`config.mk`:
```
export PLATFORM = asap7
export DESIGN_NAME = moving_sum_inverse
export DESIGN_NICKNAME = d
export VERILOG_FILES = /design/src/rtl/moving_sum_inverse.sv
export SDC_FILE = /design/constraint.sdc
export NUM_CORES = 1
export LEC_CHECK = 0
export ABC_AREA = 1
export BUFFER_PORTS_ARGS = -buffer_cell BUFx4_ASAP7_75t_R
export CORE_MARGIN = 1
export CORE_UTILIZATION = 60
export CORNER = WC
export DETAILED_ROUTE_END_ITERATION = 10
export GPL_TIMING_DRIVEN = 1
export PLACE_DENSITY = 0.87
export SLEW_MARGIN = 20
export SYNTH_ARGS = -nofsm -noshare
export SYNTH_HDL_FRONTEND = slang
export SYNTH_SLANG_ARGS = --single-unit
export TNS_END_PERCENT = 30
```
`constraint.sdc`:
```
# times in ps, capacitances in fF
create_clock -name system1000 -period 895 [get_ports system1000]
set_input_delay 89.5 -clock system1000 [delete_from_list [all_inputs] [get_ports system1000]]
set_output_delay 89.5 -clock system1000 [all_outputs]
set_load 2 [all_outputs]
```
`src/rtl/moving_sum_inverse.sv`:
```
// moving_sum_inverse
//   Rebuilds the original signed sample stream from a running sum of the
//   last DEPTH samples: x[n] = s[n] - s[n-1] + x[n-DEPTH]. A DEPTH-entry
//   history buffer holds the last DEPTH reconstructed samples. Every
//   register resets to zero, which matches the sender's reset state, so
//   the first sum after reset reconstructs correctly with no warm-up.
//
// Ports
//   system1000      clock, rising edge
//   system1000_rst  synchronous active-high reset
//   clear           synchronous state clear (keeps sync_err and out_sample)
//   in_valid        in_sum carries a new running-sum sample
//   in_sum          signed running sum s[n], SUM_WIDTH bits
//   out_valid       out_sample carries a reconstructed sample
//   out_sample      signed reconstructed sample x[n], WIDTH bits
//   sync_err        sticky: a reconstruction left the WIDTH signed range
//
// Handshake: in_valid and out_valid are single-cycle strobes with no ready.
//   Every in_valid cycle (outside reset/clear) is accepted and produces
//   exactly one out_valid pulse on the next cycle; the downstream must
//   accept every pulse. out_sample holds its value while out_valid is low.

module moving_sum_inverse #(
  parameter int WIDTH     = 8,
  parameter int DEPTH     = 4,
  parameter int SUM_WIDTH = WIDTH + $clog2(DEPTH)
) (
  input  logic                 system1000,
  input  logic                 system1000_rst,
  input  logic                 clear,
  input  logic                 in_valid,
  input  logic [SUM_WIDTH-1:0] in_sum,
  output logic                 out_valid,
  output logic [WIDTH-1:0]     out_sample,
  output logic                 sync_err
);

  localparam int PTR_W = $clog2(DEPTH);

  logic [SUM_WIDTH-1:0] s_prev;
  logic [PTR_W-1:0]     ptr;
  logic [WIDTH-1:0]     hist [DEPTH];

  logic [WIDTH-1:0]     h;
  logic [SUM_WIDTH:0]   d;
  logic [SUM_WIDTH+1:0] x;
  logic                 out_of_range;

  // Oldest sample in the window; slot is overwritten by the new one.
  assign h = hist[ptr];

  // Difference at SUM_WIDTH+1 bits and sum at SUM_WIDTH+2 bits so that no
  // intermediate overflow can hide a misalignment.
  assign d = {in_sum[SUM_WIDTH-1], in_sum} - {s_prev[SUM_WIDTH-1], s_prev};
  assign x = {d[SUM_WIDTH], d} + {{(SUM_WIDTH+2-WIDTH){h[WIDTH-1]}}, h};

  // x fits in WIDTH signed bits exactly when its bits from the WIDTH-1 sign
  // position upward are all equal.
  assign out_of_range = ~((&x[SUM_WIDTH+1:WIDTH-1]) | ~(|x[SUM_WIDTH+1:WIDTH-1]));

  always_ff @(posedge system1000) begin
    if (system1000_rst) begin
      s_prev     <= '0;
      ptr        <= '0;
      out_valid  <= 1'b0;
      out_sample <= '0;
      sync_err   <= 1'b0;
      for (int i = 0; i < DEPTH; i++) hist[i] <= '0;
    end else if (clear) begin
      s_prev    <= '0;
      ptr       <= '0;
      out_valid <= 1'b0;
      for (int i = 0; i < DEPTH; i++) hist[i] <= '0;
    end else begin
      out_valid <= in_valid;
      if (in_valid) begin
        hist[ptr]  <= x[WIDTH-1:0];
        s_prev     <= in_sum;
        ptr        <= ptr + PTR_W'(1);   // DEPTH is a power of two: wraps naturally
        out_sample <= x[WIDTH-1:0];
        if (out_of_range) sync_err <= 1'b1;
      end
    end
  end

endmodule

```
`asap7_excerpts/config.mk`:
```
# Excerpt of asap7/config.mk
# A value set with ?= is a default, which the design's own settings replace.
export DONT_USE_CELLS          = *x1p*_ASAP7* *xp*_ASAP7*
export DONT_USE_CELLS          += SDF* ICG*
export IO_PLACER_H             ?= M4
export IO_PLACER_V             ?= M5
export MIN_ROUTING_LAYER       ?= M2
export MIN_CLK_ROUTING_LAYER   ?= M4
export MAX_ROUTING_LAYER       ?= M7
```
`asap7_excerpts/tech.lef`:
```
# Excerpt of asap7/lef/asap7_tech_1x_201209.lef
LAYER M1
  TYPE ROUTING ;
  DIRECTION VERTICAL ;
  PITCH 0.036 ;
  WIDTH 0.018 ;
END M1
LAYER M2
  TYPE ROUTING ;
  DIRECTION HORIZONTAL ;
  WIDTH 0.018 ;
  PITCH 0.045 0.036 ;
END M2
LAYER M3
  TYPE ROUTING ;
  DIRECTION VERTICAL ;
  PITCH 0.036 ;
  WIDTH 0.018 ;
END M3
LAYER M4
  TYPE ROUTING ;
  DIRECTION HORIZONTAL ;
  PITCH 0.048 ;
  WIDTH 0.024 ;
END M4
LAYER M5
  TYPE ROUTING ;
  DIRECTION VERTICAL ;
  PITCH 0.048 ;
  WIDTH 0.024 ;
END M5
LAYER M6
  TYPE ROUTING ;
  DIRECTION HORIZONTAL ;
  PITCH 0.064 ;
  WIDTH 0.032 ;
END M6
LAYER M7
  TYPE ROUTING ;
  DIRECTION VERTICAL ;
  PITCH 0.064 ;
  WIDTH 0.032 ;
  TYPE ROUTING ;
  DIRECTION VERTICAL ;
END M7
# Excerpt of asap7/lef/asap7sc7p5t_28_R_1x_220121a.lef
SITE asap7sc7p5t
  CLASS CORE ;
  SIZE 0.054 BY 0.270 ;
END asap7sc7p5t
```
`asap7_excerpts/setRC.tcl`:
```
# Excerpt of asap7/setRC.tcl
# Resistance in kohm and capacitance in fF, per um of wire. Final timing uses extracted values instead.
set_layer_rc -layer M2 -resistance 4.62311E-02 -capacitance 1.84542E-01
set_layer_rc -layer M3 -resistance 3.63251E-02 -capacitance 1.53955E-01
set_layer_rc -layer M4 -resistance 2.03083E-02 -capacitance 1.89434E-01
set_layer_rc -layer M5 -resistance 1.93005E-02 -capacitance 1.71593E-01
set_layer_rc -layer M6 -resistance 1.18619E-02 -capacitance 1.76146E-01
set_layer_rc -layer M7 -resistance 1.25311E-02 -capacitance 1.47030E-01
set_wire_rc -signal -resistance 3.23151E-02 -capacitance 1.73323E-01
set_wire_rc -clock -resistance 5.13971E-02 -capacitance 1.44549E-01
```
`asap7_excerpts/cells.lib`:
```
/* Parts of the Liberty data used for synthesis and timing (excerpt, values as in the source). It
   holds, for a selection of cell families, the type with the most total area after synthesis of the
   first run. It also covers part of the worst setup path after synthesis of the first run. Delay
   tables are given for some arcs of that path, cut to the rows and columns near its slews and
   loads. Of an arc's conditions, only those that set its delay on the path are kept. The other
   tables are samples, cut to their first index points. All files have the units and conditions of
   the first. Everything else is left out. */
/* asap7/lib/NLDM/asap7sc7p5t_AO_RVT_SS_nldm_211120.lib.gz */
library (asap7sc7p5t_AO_RVT_SS_nldm_211120) {
  delay_model : table_lookup;
  capacitive_load_unit (1,ff);
  leakage_power_unit : "1pW";
  time_unit : "1ps";
  voltage_unit : "1V";
  nom_temperature : 100;
  nom_voltage : 0.63;
  operating_conditions (PVT_0P63V_100C) {
    process : 1;
    temperature : 100;
    voltage : 0.63;
  }
  cell (AO22x2_ASAP7_75t_R) {
    area : 0.1458;
    leakage_power () {
      value : 2634.74;
    }
    pin (Y) {
      direction : output;
      function : "(A1 * A2) + (B1 * B2)";
    }
    pin (A1) {
      direction : input;
      capacitance : 0.470834;
    }
    pin (A2) {
      direction : input;
      capacitance : 0.516788;
    }
    pin (B1) {
      direction : input;
      capacitance : 0.504317;
    }
    pin (B2) {
      direction : input;
      capacitance : 0.543511;
    }
  }
}
/* asap7/lib/NLDM/asap7sc7p5t_INVBUF_RVT_SS_nldm_220122.lib.gz */
library (asap7sc7p5t_INVBUF_RVT_SS_nldm_211120) {
  lu_table_template (delay_template_7x7_x1) {
    variable_1 : input_net_transition;
    variable_2 : total_output_net_capacitance;
  }
  cell (INVx1_ASAP7_75t_R) {
    area : 0.04374;
    leakage_power () {
      value : 707.158;
    }
    pin (Y) {
      direction : output;
      function : "!A";
      timing () {
        related_pin : "A";
        timing_sense : negative_unate;
        timing_type : combinational;
        cell_fall (delay_template_7x7_x1) {
          index_1 ("40, 80, 160, 320");
          index_2 ("0.72, 1.44, 2.88, 5.76, 11.52");
          values ( \
            "17.9629, 23.5335, 31.9242, 45.8725, 73.6283", \
            "24.2246, 32.2549, 44.0278, 61.344, 89.3587", \
            "32.7812, 43.8698, 60.0924, 84.6722, 119.795", \
            "43.8774, 59.4999, 82.2933, 116.631, 166.354" \
          );
        }
      }
    }
    pin (A) {
      direction : input;
      capacitance : 0.578766;
    }
  }
}
/* asap7/lib/NLDM/asap7sc7p5t_OA_RVT_SS_nldm_211120.lib.gz */
library (asap7sc7p5t_OA_RVT_SS_nldm_211120) {
  lu_table_template (delay_template_7x7_x1) {
    variable_1 : input_net_transition;
    variable_2 : total_output_net_capacitance;
  }
  cell (OA21x2_ASAP7_75t_R) {
    area : 0.10206;
    leakage_power () {
      value : 2495.68;
    }
    pin (Y) {
      direction : output;
      function : "(A1 * B) + (A2 * B)";
    }
    pin (A1) {
      direction : input;
      capacitance : 0.513005;
    }
    pin (A2) {
      direction : input;
      capacitance : 0.542924;
    }
    pin (B) {
      direction : input;
      capacitance : 0.531608;
    }
  }
  cell (OAI21x1_ASAP7_75t_R) {
    area : 0.11664;
    pin (Y) {
      direction : output;
      function : "(!A1 * !A2) + (!B)";
      timing () {
        related_pin : "A2";
        timing_sense : negative_unate;
        timing_type : combinational;
        cell_rise (delay_template_7x7_x1) {
          index_1 ("20, 40, 80");
          index_2 ("1.44, 2.88, 5.76");
          values ( \
            "23.5581, 32.7193, 51.0865", \
            "28.2691, 37.8724, 56.1437", \
            "35.1494, 46.5346, 66.335" \
          );
        }
      }
    }
    pin (A1) {
      direction : input;
      capacitance : 1.02824;
    }
    pin (A2) {
      direction : input;
      capacitance : 0.874367;
    }
    pin (B) {
      direction : input;
      capacitance : 1.16756;
    }
  }
}
/* asap7/lib/NLDM/asap7sc7p5t_SEQ_RVT_SS_nldm_220123.lib */
library (asap7sc7p5t_SEQ_RVT_SS_nldm_220123) {
  power_lut_template (passive_power_template_7x1) {
    variable_1 : input_transition_time;
  }
  cell (DFFHQNx1_ASAP7_75t_R) {
    area : 0.2916;
    leakage_power () {
      value : 3148.24;
    }
    pin (QN) {
      direction : output;
      function : "IQN";
    }
    pin (CLK) {
      direction : input;
      capacitance : 0.446638;
      internal_power () {
        when : "(!D * !QN)";
        fall_power (passive_power_template_7x1) {
          index_1 ("5, 10");
          values ( \
            "0.451302, 0.449199" \
          );
        }
      }
    }
    pin (D) {
      direction : input;
      capacitance : 0.524726;
    }
    ff (IQN,IQNN) {
      clocked_on : "CLK";
      next_state : "!D";
    }
  }
}
/* asap7/lib/NLDM/asap7sc7p5t_SIMPLE_RVT_SS_nldm_211120.lib.gz */
library (asap7sc7p5t_SIMPLE_RVT_SS_nldm_211120) {
  lu_table_template (delay_template_7x7_x1) {
    variable_1 : input_net_transition;
    variable_2 : total_output_net_capacitance;
  }
  cell (FAx1_ASAP7_75t_R) {
    area : 0.20412;
    pin (CON) {
      direction : output;
      function : "(!A * !B) + (!A * !CI) + (!B * !CI)";
      timing () {
        related_pin : "B";
        timing_sense : negative_unate;
        timing_type : combinational;
        when : "(!A * CI)";
        cell_rise (delay_template_7x7_x1) {
          index_1 ("10, 20, 40");
          index_2 ("0.72, 1.44, 2.88, 5.76");
          values ( \
            "32.6253, 42.1087, 60.6915, 97.3902", \
            "35.271, 44.8425, 63.7825, 100.404", \
            "41.2688, 50.8346, 69.5097, 106.348" \
          );
        }
      }
    }
    pin (SN) {
      direction : output;
      function : "(A * B * !CI) + (A * !B * CI) + (!A * B * CI) + (!A * !B * !CI)";
    }
    pin (A) {
      direction : input;
      capacitance : 1.68142;
    }
    pin (B) {
      direction : input;
      capacitance : 1.83977;
    }
    pin (CI) {
      direction : input;
      capacitance : 1.3961;
    }
  }
  cell (NAND3x1_ASAP7_75t_R) {
    area : 0.16038;
    pin (Y) {
      direction : output;
      function : "(!A) + (!B) + (!C)";
      timing () {
        related_pin : "C";
        timing_sense : negative_unate;
        timing_type : combinational;
        cell_rise (delay_template_7x7_x1) {
          index_1 ("20, 40, 80, 160");
          index_2 ("1.44, 2.88");
          values ( \
            "30.7018, 40.155", \
            "38.0944, 47.6489", \
            "51.6593, 62.7538", \
            "71.0444, 86.0838" \
          );
        }
      }
    }
    pin (A) {
      direction : input;
      capacitance : 1.2053;
    }
    pin (B) {
      direction : input;
      capacitance : 1.17111;
    }
    pin (C) {
      direction : input;
      capacitance : 1.11928;
    }
  }
  cell (XOR2x2_ASAP7_75t_R) {
    area : 0.16038;
    leakage_power () {
      value : 3291.53;
    }
    pin (Y) {
      direction : output;
      function : "(A * !B) + (!A * B)";
    }
    pin (A) {
      direction : input;
      capacitance : 0.847255;
    }
    pin (B) {
      direction : input;
      capacitance : 0.901156;
    }
  }
}
```
* After elaboration in Yosys (flattened, before gate mapping)
Memories as Yosys holds them, arrays and structs flattened. A register that Yosys moved wholly into a read port is not among the register bits. Index checks and enable logic that the tools add are counted. Widths: inputs -> output; s select.
Operators by class: $add $sub $neg 3, $mul 0, divide/modulo/power cells 0, $lt $le $gt $ge 0, eq/ne operators 0, shifts and indexed selects 0, multiplexer cells 18, bitwise operators 8, reduce and logical (&&, ||, !) cells 6
Operators by type and width (number):
- $mux 8 | 5
- $add 11x8->12 | 1
- $sub 10x10->11 | 1
- $mux 1 | 10
- $reduce_or 8->1 | 1
- $mux 2 | 3
- $or 1x1->1 | 5
- $reduce_and 5->1 | 1
- $reduce_or 5->1 | 1
- $not 1->1 | 3
- $reduce_and 3->1 | 1
- $add 2x1->2 const B | 1
- $reduce_and 2->1 | 1
- $reduce_or 2->1 | 1
Storage, ports and cells: register bits after elaboration 22, bits in latches 0, memory bits (writable) 32, memory bits (read-only) 0, input bits 14, output and inout port bits 10, logic and storage cells 41, memories 1
Memories:
- hist | depth 4, bits a word 8, rd ports 1, clocked after Yosys merged registers in 1, write ports 4, line 42 | logic [WIDTH-1:0] hist [DEPTH];

* Logic depth before layout (Yosys ltp)
Gate-level depths: netlist of the first run.
depth after elaboration 7, mapped depth 19, mapped depth without buffers 18

* Worst setup path before layout of the first run
Ideal clock, no wire load.
kind register to register, from register (tool-made name), to register sync_err, setup time 30.0 ps, arrival 785.9 ps, required time 865.0 ps, path slack 79.1 ps, stages on the path, launching flop included 20, path buffers 1, period minus slack after synthesis 815.9 ps, cells stage by stage DFFHQNx1 INVx1 BUFx2 AO21x1 AO21x1 NAND2x1 FAx1 INVx1 FAx1 INVx2 FAx1 INVx1 NAND3x1 NOR2x1 OAI21x1 NAND2x1 XOR2x2 NAND3x1 NAND2x1 AOI21x1
RTL lines:
- end signal, assigned | line 67 | sync_err <= 1'b0;
- end signal, assigned | line 81 | if (out_of_range) sync_err <= 1'b1;
- end, declared | line 35 | output logic sync_err

* The excerpt's cells in the synthesized netlist of the first run
Instances and area:
- DFFHQNx1 | number 56, area 16.330 µm²
- INVx1 | number 88, area 3.849 µm²
- AO22x2 | number 25, area 3.645 µm²
- OA21x2 | number 33, area 3.368 µm²
- XOR2x2 | number 16, area 2.566 µm²
- FAx1 | number 11, area 2.245 µm²
- OAI21x1 | number 9, area 1.050 µm²
- NAND3x1 | number 4, area 0.642 µm²
- other types (19) | number 127, area 12.218 µm²
- all cells | number 369, area 45.912 µm²

* Worst setup path after synthesis of the first run, arc by arc
Ideal clock, no wire load.
Launch: kind register to register, clock arrival at the launching flip-flop 0.0 ps
Arc by arc:
- DFFHQNx1 | arc CLK->QN, transitions rise->rise, slew at the input 0.0 ps, output load 3.23 fF, arc delay 89.8 ps
- INVx1 | arc A->Y, transitions rise->fall, slew at the input 63.5 ps, output load 5.61 fF, arc delay 54.1 ps
- BUFx2 | arc A->Y, transitions fall->fall, slew at the input 65.9 ps, output load 5.26 fF, arc delay 58.7 ps
- AO21x1 | arc A1->Y, transitions fall->fall, slew at the input 34.5 ps, output load 0.53 fF, arc delay 37.1 ps
- AO21x1 | arc B->Y, transitions fall->fall, slew at the input 13.8 ps, output load 0.92 fF, arc delay 34.8 ps
- NAND2x1 | arc B->Y, transitions fall->rise, slew at the input 17.5 ps, output load 1.39 fF, arc delay 21.2 ps
- FAx1 | arc CI->CON, transitions rise->fall, slew at the input 30.9 ps, output load 1.64 fF, arc delay 36.9 ps
- FAx1 | arc CON->SN, transitions fall->rise, slew at the input 56.1 ps, output load 0.58 fF, arc delay 29.5 ps
- INVx1 | arc A->Y, transitions rise->fall, slew at the input 54.7 ps, output load 1.84 fF, arc delay 29.4 ps
- FAx1 | arc B->CON, transitions fall->rise, slew at the input 31.3 ps, output load 2.13 fF, arc delay 57.2 ps
- INVx2 | arc A->Y, transitions rise->fall, slew at the input 92.1 ps, output load 2.32 fF, arc delay 29.6 ps
- FAx1 | arc CI->CON, transitions fall->rise, slew at the input 32.0 ps, output load 1.49 fF, arc delay 45.8 ps
- INVx1 | arc A->Y, transitions rise->fall, slew at the input 92.2 ps, output load 1.96 fF, arc delay 38.5 ps
- NAND3x1 | arc C->Y, transitions fall->rise, slew at the input 41.3 ps, output load 1.88 fF, arc delay 41.5 ps
- NOR2x1 | arc B->Y, transitions rise->fall, slew at the input 49.7 ps, output load 1.83 fF, arc delay 30.5 ps
- OAI21x1 | arc A2->Y, transitions fall->rise, slew at the input 30.6 ps, output load 2.13 fF, arc delay 30.6 ps
- NAND2x1 | arc B->Y, transitions rise->fall, slew at the input 45.2 ps, output load 0.85 fF, arc delay 19.2 ps
- XOR2x2 | arc A->Y, transitions fall->fall, slew at the input 21.1 ps, output load 1.13 fF, arc delay 43.1 ps
- NAND3x1 | arc B->Y, transitions fall->rise, slew at the input 17.3 ps, output load 0.92 fF, arc delay 23.3 ps
- NAND2x1 | arc A->Y, transitions rise->fall, slew at the input 33.2 ps, output load 0.88 fF, arc delay 18.0 ps
- AOI21x1 | arc A2->Y, transitions fall->rise, slew at the input 19.4 ps, output load 0.52 fF, arc delay 17.4 ps
At the end point: arrival 785.9 ps, required time 865.0 ps, path slack 79.1 ps

==> results.toml, run 1 <==
[synth]
yosysTopAreaCell = "DFFHQNx1"
yosysTopAreaCellShare = 0.356
yosys-top-cells-count = "INVx1, DFFHQNx1, AO21x1, OA21x2, AO22x2"
yosys-top-cells-area = "DFFHQNx1, INVx1, AO22x2, OA21x2, AO21x1"
syn_inst = 369
ys_ff_latch = 56
synth_compound_area_frac = 0.292
synthAdderAreaFrac = 0.0518
syn_nets = 394
synth_comb_area_leader = "compound AO/OA/AOI/OAI gates"
yosysSeqAreaShare = 0.356
synth_ff_type = "DFFHQNx1"
synth_cell_types = 27
avgSynthCellArea_sq_um = 0.124
yosys.area_share.simple = 0.123
yosysWarnings = 1
yosysMostFrequentCell = "INVx1"
synthXorXnorAreaFrac = 0.0734
netlist_area_sq_um = 45.9
async_flop_share = 0

[clock_network]
cts_setup_buffers = 0
clockBufferDepth = 2
insertion_delay_ps = 91
hold_buffers = 0
htreeDepth = 2
cts_tree = "done"
clkTransAtPathRegs_ps = 76
cts-root-buf = "BUFx2"
clkSinkCount = 56
post_cts_resized = 0
cts_buffers = 5

[run]
drv_cap = 0

[power_and_ir_drop]
power_density_nw_per_um2 = 3180
peakVddDrop_v = 0.00103
power.leakage_nw = 574
p_total_w = 0.000159

[drt]
avgViaCountPerCell = 6.52
drt_iter0_drc = 69
drc = 0
ant_nets = 0
wl_um = 765
num_vias = 2981
dr.pass1.iters = 4
wl_per_cell_um = 1.67

[global_routing]
gr-usage-m3 = 0.174
overflow = 0
m4_usage = 0.0240
grt_max_degree = 18
grt_pass1_wl_um = 1250
grt_usage = 0.0857
busiest_layer = "M2"
use_m2 = 0.202
grt_pass1_vias = 2742

[setup_path]
path_class = "reg2reg"
path_max_fanout = 9
cp-end-kind = "register"
cp.required_ps = 962
rrSetupSlack_ps = 58
r2r_cells = 18
start_kind = "register"
r2r_end = "sync_err$_SDFFE_PP0P_"
arrival_ps = 904

[timing]
setup_slack_ps = 58.0
fmax_mhz = 1190
min_period_over_period = 0.935
fin_crit_ps = 837
setup_viol = 0
hold_viol_final = 0
drv_slew = 0
rsz0062_at_grt = "no"
max-slew-margin-rel = 0.421
worstMarginPinSlew_ps = 185
setup_tns_ps = 0
finClkSkew_ps = 11.6

[floorplanning]
dieArea_sq_um = 115
std_cell_rows = 32
core_sq_um = 75.1
die_x_um = 10.7
start_util = 0.611
boundaryPins = 24
fp.dieH_um = 10.7

[placed_design]
gp_congestion = 0.589
placed_area_sq_um = 49.5
portBuffers = 23
dp_hpwl_um = 621
dpl_worst_slack_ps = 71.8
placed_cells = 449

[min_path]
min_from = "system1000_rst"
min-delay-path-class = "in2reg"
min_path_cells = 2
holdPathEnd = "sync_err$_SDFFE_PP0P_"

[status]
status = "finished clean"

[cells_and_area]
fin_nets = 417
fin_area_sq_um = 50.1
diodes = 0
drive_gt1_frac = 0.331
layout.cells.non_filler = 457
areaGrowthSynthToFinish_pct = 9.21
how the worst max path moves through the flow:
stage,startpoint,end
CTS,register,sync_err$_SDFFE_PP0P_
finish,register,sync_err$_SDFFE_PP0P_
floorplan,register,sync_err$_SDFFE_PP0P_
global route,register,sync_err$_SDFFE_PP0P_
global placement,register,sync_err$_SDFFE_PP0P_
detailed placement,register,sync_err$_SDFFE_PP0P_
through the flow:
step                 util  hold slack, ps
detailed placement  0.659            80.9
CTS                 0.668            12.1
finish              0.668            11.9
floorplan               -            75.1
global route        0.668            6.54
global placement    0.659            78.4
power by group:
group	switching, W	internal, W	leakage [nW]	total, W
registers	0.00000114	0.0000623	146	0.0000636
clock network	0.0000183	0.00000654	8.84	0.0000248
logic	0.0000393	0.0000311	419	0.0000708
total	0.0000587	0.000100	574	0.000159
worst max-delay path: stages, from the launching register on:
cell	delay [ps]
DFFHQNx1	134
INVx2	46
AO21x1	41
AO21x1	35
NAND2x1	25
FAx1	72
INVx1	30
FAx1	62
INVx2	32
FAx1	52
INVx1	44
NAND3x1	47
NOR2x1	32
NOR2x1	27
XOR2x2	51
AOI21x1	23
NAND3x1	23
NAND2x1	19
AOI21x1	19
placed cells by master, fill, tap and decap left out, types with 4 or more instances in the layout:
cell type  instances
FAx1              11
AND2x2             5
OA21x2            33
AOI21x1           10
AO22x2            25
BUFx4             23
NAND2x1           23
AO22x1             7
XNOR2x2            5
DFFHQNx1          56
OAI21x1            9
NAND3x1            4
INVx1             88
AO21x1            33
BUFx2              9
NOR2x1            17
XOR2x2            16
AND3x1             4
sequential cells by signal, indices dropped and copies added (netlist names), named ones only:
name	flops
sync_err	1
hist	32
out_sample	8
s_prev	10
ptr	2
out_valid	1
metal layers:
layer,routed length (um),share of wire,up-vias
M1,-,-,1197
M5,13,0.017,2
M3,371,0.48,165
M6,1,0.0013,0
M7,0,0,-
M2,289,0.38,1602
M4,90,0.12,15
area by class of cell:
type	count	area [sq um]
repair buffers	26	2.57
clock buffers	6	0.437
well taps	64	1.87
clock inverters	2	0.190
inverters	90	3.97
fillers	411	25.0
multi-input cells	213	24.8
flip-flops and latches	56	16.3
logic make-up (layout without fill, tap and decap cells):
kind of cell	after synthesis	after routing
AOI/OAI and AO/OA	120	120
xor gates and xnor gates	21	21
adders and majority gates	12	12
buffers and inverters	100	124
DFF	56	56
and+or+nand+nor	60	60
(Power assumes the default switching activity.)
==> inputs of run 2 (changes only) <==
--- a/config.mk
+++ b/config.mk
@@ -7,12 +7,13 @@
 export LEC_CHECK = 0
 export ABC_AREA = 1
 export BUFFER_PORTS_ARGS = -buffer_cell BUFx4_ASAP7_75t_R
+export CORE_ASPECT_RATIO = 1.1
 export CORE_MARGIN = 1
-export CORE_UTILIZATION = 60
+export CORE_UTILIZATION = 55
 export CORNER = WC
 export DETAILED_ROUTE_END_ITERATION = 10
 export GPL_TIMING_DRIVEN = 1
-export PLACE_DENSITY = 0.87
+export PLACE_DENSITY = 0.81
 export SLEW_MARGIN = 20
 export SYNTH_ARGS = -nofsm -noshare
 export SYNTH_HDL_FRONTEND = slang
==> run 2 against run 1 <==
Against the previous run: sequential power about the same; global-route usage fell by 0.58 points; die area increased by 7.4%; critical path depth is the same; register-to-register slack improved by 9 ps; critical path type unchanged; highest routed layer is now M5.
==> results.toml, run 2 (same netlist as run 1, synthesis figures left out) <==
[floorplanning]
fp.dieH_um = 11.6
start_util = 0.562
die_x_um = 10.7
dieArea_sq_um = 124
std_cell_rows = 35
boundaryPins = 24
core_sq_um = 81.6

[setup_path]
arrival_ps = 905
crit_buf_inv = 4
max_stage_delay_ps = 137
cp.required_ps = 972
cp_cell_sequence = "INVx2 > AO21x1 > AO21x1 > NAND2x1 > FAx1 > INVx1 > FAx1 > INVx2 > FAx1 > INVx1 > NAND3x1 > NOR2x1 > NOR2x1 > XOR2x2 > AOI21x1 > NAND3x1 > NAND2x1 > AOI21x1"
crit_family = "adder cells"
slowest_stage = "DFFHQNx1"
cpMostUsedCell = "FAx1"
start_kind = "register"
path_max_fanout = 9
cp-end-kind = "register"
path_class = "reg2reg"

[status]
status = "finished clean"

[global_routing]
overflow = 0
grt_pass1_wl_um = 1280
grt_pass1_vias = 2922
grt_max_degree = 18
grt_usage = 0.0799

[clock_network]
hold_buffers = 0
cts_setup_buffers = 0
htreeDepth = 2
cts_buffers = 5
clkTransAtPathRegs_ps = 77
insertion_delay_ps = 90
clockBufferDepth = 2
cts_tree = "done"
cts-root-buf = "BUFx2"
post_cts_resized = 0
clkSinkCount = 56

[placed_design]
dp_hpwl_um = 591
portBuffers = 23
gp_congestion = 0.596

[cells_and_area]
drive_gt1_frac = 0.329
fin_nets = 417
mostFrequentLayoutCells = "INVx1, DFFHQNx1, OA21x2, AO21x1, AO22x2"
diodes = 0
largest_register = "hist"
fillers = 452
largest_register_ffs = 32
top_regs = "hist: 32 flops, s_prev: 10 flops, out_sample: 8 flops"
areaGrowthSynthToFinish_pct = 10.4
final_common_cell = "INVx1"

[drt]
ant_nets = 0
drc = 0
wl_um = 753
dr.pass1.iters = 3
wl_per_cell_um = 1.63
drt_iter0_drc = 53
num_vias = 2906
avgViaCountPerCell = 6.29

[timing]
worstMarginPinSlew_ps = 198
finClkSkew_ps = 10.5
fin_hold_ws_ps = 8.42
rsz0062_at_grt = "no"
drv_slew = 0
min_period_over_period = 0.925
setup_viol = 0
setup_tns_ps = 0
fmax_mhz = 1210
fin_crit_ps = 828
hold_viol_final = 0
max-slew-margin-rel = 0.380

[power_and_ir_drop]
power.leakage_nw = 584
power_density_nw_per_um2 = 3330
peakVddDrop_v = 0.00110

[min_path]
min_from = "system1000_rst"
min-delay-path-class = "in2reg"

[run]
drv_cap = 0
-- run 2: cell count changes in the layout (fill, tap and decap cells not counted) --
cell | previous run | this run
INVx6 | 1 | 0
BUFx10 | 0 | 1
BUFx24 | 0 | 1
INVx3 | 1 | 0
BUFx2 | 9 | 8
-- run 2: area by class of cell --
type	count	area [sq um]	share of cell area
clock buffers	7	1.01	0.0198
inverters	90	3.97	0.0782
multi-input cells	213	24.8	0.489
flip-flops and latches	56	16.3	0.322
well taps	70	2.04	0.0403
repair buffers	26	2.57	0.0506
-- run 2: stage by stage --
stage	power [W]	cells	util	area (sq um)	setup slack, ps
3_3_place_gp	0.000135	455	0.609	49.7	97.2
5_1_grt	0.000174	462	0.621	50.7	29.5
6_report	0.000169	462	0.621	50.7	66.9
3_5_place_dp	0.000136	455	0.609	49.7	76.1
2_1_floorplan	0.000126	369	-	45.9	79.1
4_1_cts	0.000169	462	0.621	50.7	69.1
-- run 2: worst paths after layout --
check	endpoint	slack [ps]	depth (start not counted)
setup / recovery	sync_err$_SDFFE_PP0P_	67	18
hold / removal	sync_err$_SDFFE_PP0P_	8	2
setup reg to reg	sync_err$_SDFFE_PP0P_	67	18
hold reg to reg	sync_err$_SDFFE_PP0P_	77	1
-- run 2: routing by layer --
metal  track usage  wire length [um]
M2           0.175               277
M6               0                 0
M4          0.0213                61
M5          0.0198                17
M7               0                 0
M3           0.171               397
-- run 2: worst register-to-register path, stage delays in order (launching register included) --
cell and delay (ps):
DFFHQNx1 137, INVx2 48, AO21x1 42, AO21x1 35
NAND2x1 28, FAx1 72, INVx1 31, FAx1 62
INVx2 32, FAx1 50, INVx1 43, NAND3x1 46
NOR2x1 32, NOR2x1 27, XOR2x2 50, AOI21x1 22
NAND3x1 23, NAND2x1 19, AOI21x1 18
-- run 2: power by group --
part | total, W | switching (W) | internal (W) | leakage (nW)
Combinational | 0.0000698 | 0.0000383 | 0.0000311 | 419
Sequential | 0.0000636 | 0.00000115 | 0.0000623 | 146
Clock | 0.0000351 | 0.0000181 | 0.0000170 | 18.9
==> inputs of run 3 (changes only) <==
--- a/config.mk
+++ b/config.mk
@@ -13,8 +13,8 @@
 export CORNER = WC
 export DETAILED_ROUTE_END_ITERATION = 10
 export GPL_TIMING_DRIVEN = 1
+export MAX_ROUTING_LAYER = M5
 export PLACE_DENSITY = 0.81
-export SLEW_MARGIN = 20
 export SYNTH_ARGS = -nofsm -noshare
 export SYNTH_HDL_FRONTEND = slang
 export SYNTH_SLANG_ARGS = --single-unit
==> constraint.sdc (replaced) <==
# times in ps, capacitances in fF
create_clock -name system1000 -period 895 [get_ports system1000]
set_input_delay 89.5 -clock system1000 [delete_from_list [all_inputs] [get_ports system1000]]
set_output_delay 89.5 -clock system1000 [all_outputs]
set_load 1 [all_outputs]
==> run 3 against run 2 <==
Against the previous run: worst hold slack got worse by 0.50 ps; register-to-register slack got worse by 14 ps; clock skew rose by 1.4 ps; clock power fell by 26%; critical path type unchanged; largest cell class unchanged.
==> results.toml, run 3 (same netlist as run 1, synthesis figures left out) <==
[status]
status = "finished clean"

[setup_path]
cpMostUsedCell = "FAx1"
crit_family = "adder cells"
path_class = "reg2reg"
crit_buf_inv = 4
slowest_stage = "DFFHQNx1"
path_max_fanout = 9
max_stage_delay_ps = 138
arrival_ps = 911
start_kind = "register"
cp.required_ps = 964
cp-end-kind = "register"
cp_cell_sequence = "INVx2 > AO21x1 > AO21x1 > NAND2x1 > FAx1 > INVx1 > FAx1 > INVx2 > FAx1 > INVx1 > NAND3x1 > NOR2x1 > NOR2x1 > XOR2x2 > AOI21x1 > NAND3x1 > NAND2x1 > AOI21x1"

[placed_design]
gp_congestion = 0.668
placed_cells = 455
portBuffers = 23
dp_hpwl_um = 593

[timing]
setup_tns_ps = 0
rsz0062_at_grt = "no"
finClkSkew_ps = 12.0
fin_crit_ps = 842
drv_slew = 0
min_period_over_period = 0.941
fmax_mhz = 1190
fin_hold_ws_ps = 7.92
setup_viol = 0
worstMarginPinSlew_ps = 197
hold_viol_final = 0
max-slew-margin-rel = 0.384

[drt]
avgViaCountPerCell = 6.33
dr.pass1.iters = 4
wl_m2_um = 292
wl_um = 764
drc = 0
ant_nets = 0
wl_m4_um = 52
wl_per_cell_um = 1.65
num_vias = 2932
drt_iter0_drc = 57
m3WireLength_um = 400

[run]
drv_cap = 0

[power_and_ir_drop]
power_density_nw_per_um2 = 3160
power.leakage_nw = 574
peakVddDrop_v = 0.00100

[clock_network]
clockBufferDepth = 2
clkTransAtPathRegs_ps = 82
clkSinkCount = 56
htreeDepth = 2
insertion_delay_ps = 92
post_cts_resized = 0
cts_setup_buffers = 0
cts_tree = "done"
hold_buffers = 0
cts-root-buf = "BUFx2"
cts_buffers = 5

[floorplanning]
dieArea_sq_um = 124
die_x_um = 10.7
core_sq_um = 81.6
fp.dieH_um = 11.6
std_cell_rows = 35
start_util = 0.562
boundaryPins = 24

[cells_and_area]
largest_register_ffs = 32
fin_nets = 417
drive_gt1_frac = 0.331
mostFrequentLayoutCells = "INVx1, DFFHQNx1, OA21x2, AO21x1, AO22x2"
layout.cells.non_filler = 463
seqCellArea_sq_um = 16.3
top_regs = "hist: 32 flops, s_prev: 10 flops, out_sample: 8 flops"
diodes = 0
fillers = 444
final_common_cell = "INVx1"
multi_input_area_sq_um = 24.8
utilization = 0.617
largest_register = "hist"
areaGrowthSynthToFinish_pct = 9.65

[global_routing]
grt_max_degree = 18
grt_pass1_wl_um = 1280
grt_pass1_vias = 2863
overflow = 0
grt_usage = 0.104

[min_path]
min-delay-path-class = "in2reg"
==> run 3: changes by cell type in the layout (fill, tap and decap cells not counted), sizes merged <==
cell  previous run  this run
INV             90        92
BUF             33        32
==> run 3: worst paths after layout <==
kind	startpoint	end	slack (ps)	cells after the start
setup reg to reg	register	sync_err$_SDFFE_PP0P_	53	18
hold reg to reg	sync_err$_SDFFE_PP0P_	sync_err$_SDFFE_PP0P_	78	1
hold / removal	system1000_rst	sync_err$_SDFFE_PP0P_	8	2
setup / recovery	register	sync_err$_SDFFE_PP0P_	53	18
==> run 3: through the flow <==
step	setup slack, ps	power (W)	cell area (sq um)
after detailed placement	71.7	0.000136	49.7
final	52.5	0.000159	50.3
after floorplan	79.1	0.000126	45.9
after global routing	7.51	0.000165	50.3
after global placement	97.1	0.000135	49.7
after CTS	49.7	0.000160	50.3
==> run 3: per-layer routing <==
metal	track usage	share of wire
M2	0.179	0.38
M3	0.170	0.52
M4	0.0166	0.068
M5	0.0205	0.026
M6	-	0
M7	-	0
==> run 3: final cells by class <==
type	count	area share
flip-flops and latches	56	0.324
clock buffers	6	0.00956
repair buffers	26	0.0510
well taps	70	0.0405
inverters	90	0.0788
clock inverters	2	0.00348
multi-input cells	213	0.492
==> run 3: where the power goes <==
group,switching (W),internal (W)
sequential,0.00000117,0.0000623
combinational,0.0000379,0.0000311
clock,0.0000186,0.00000724
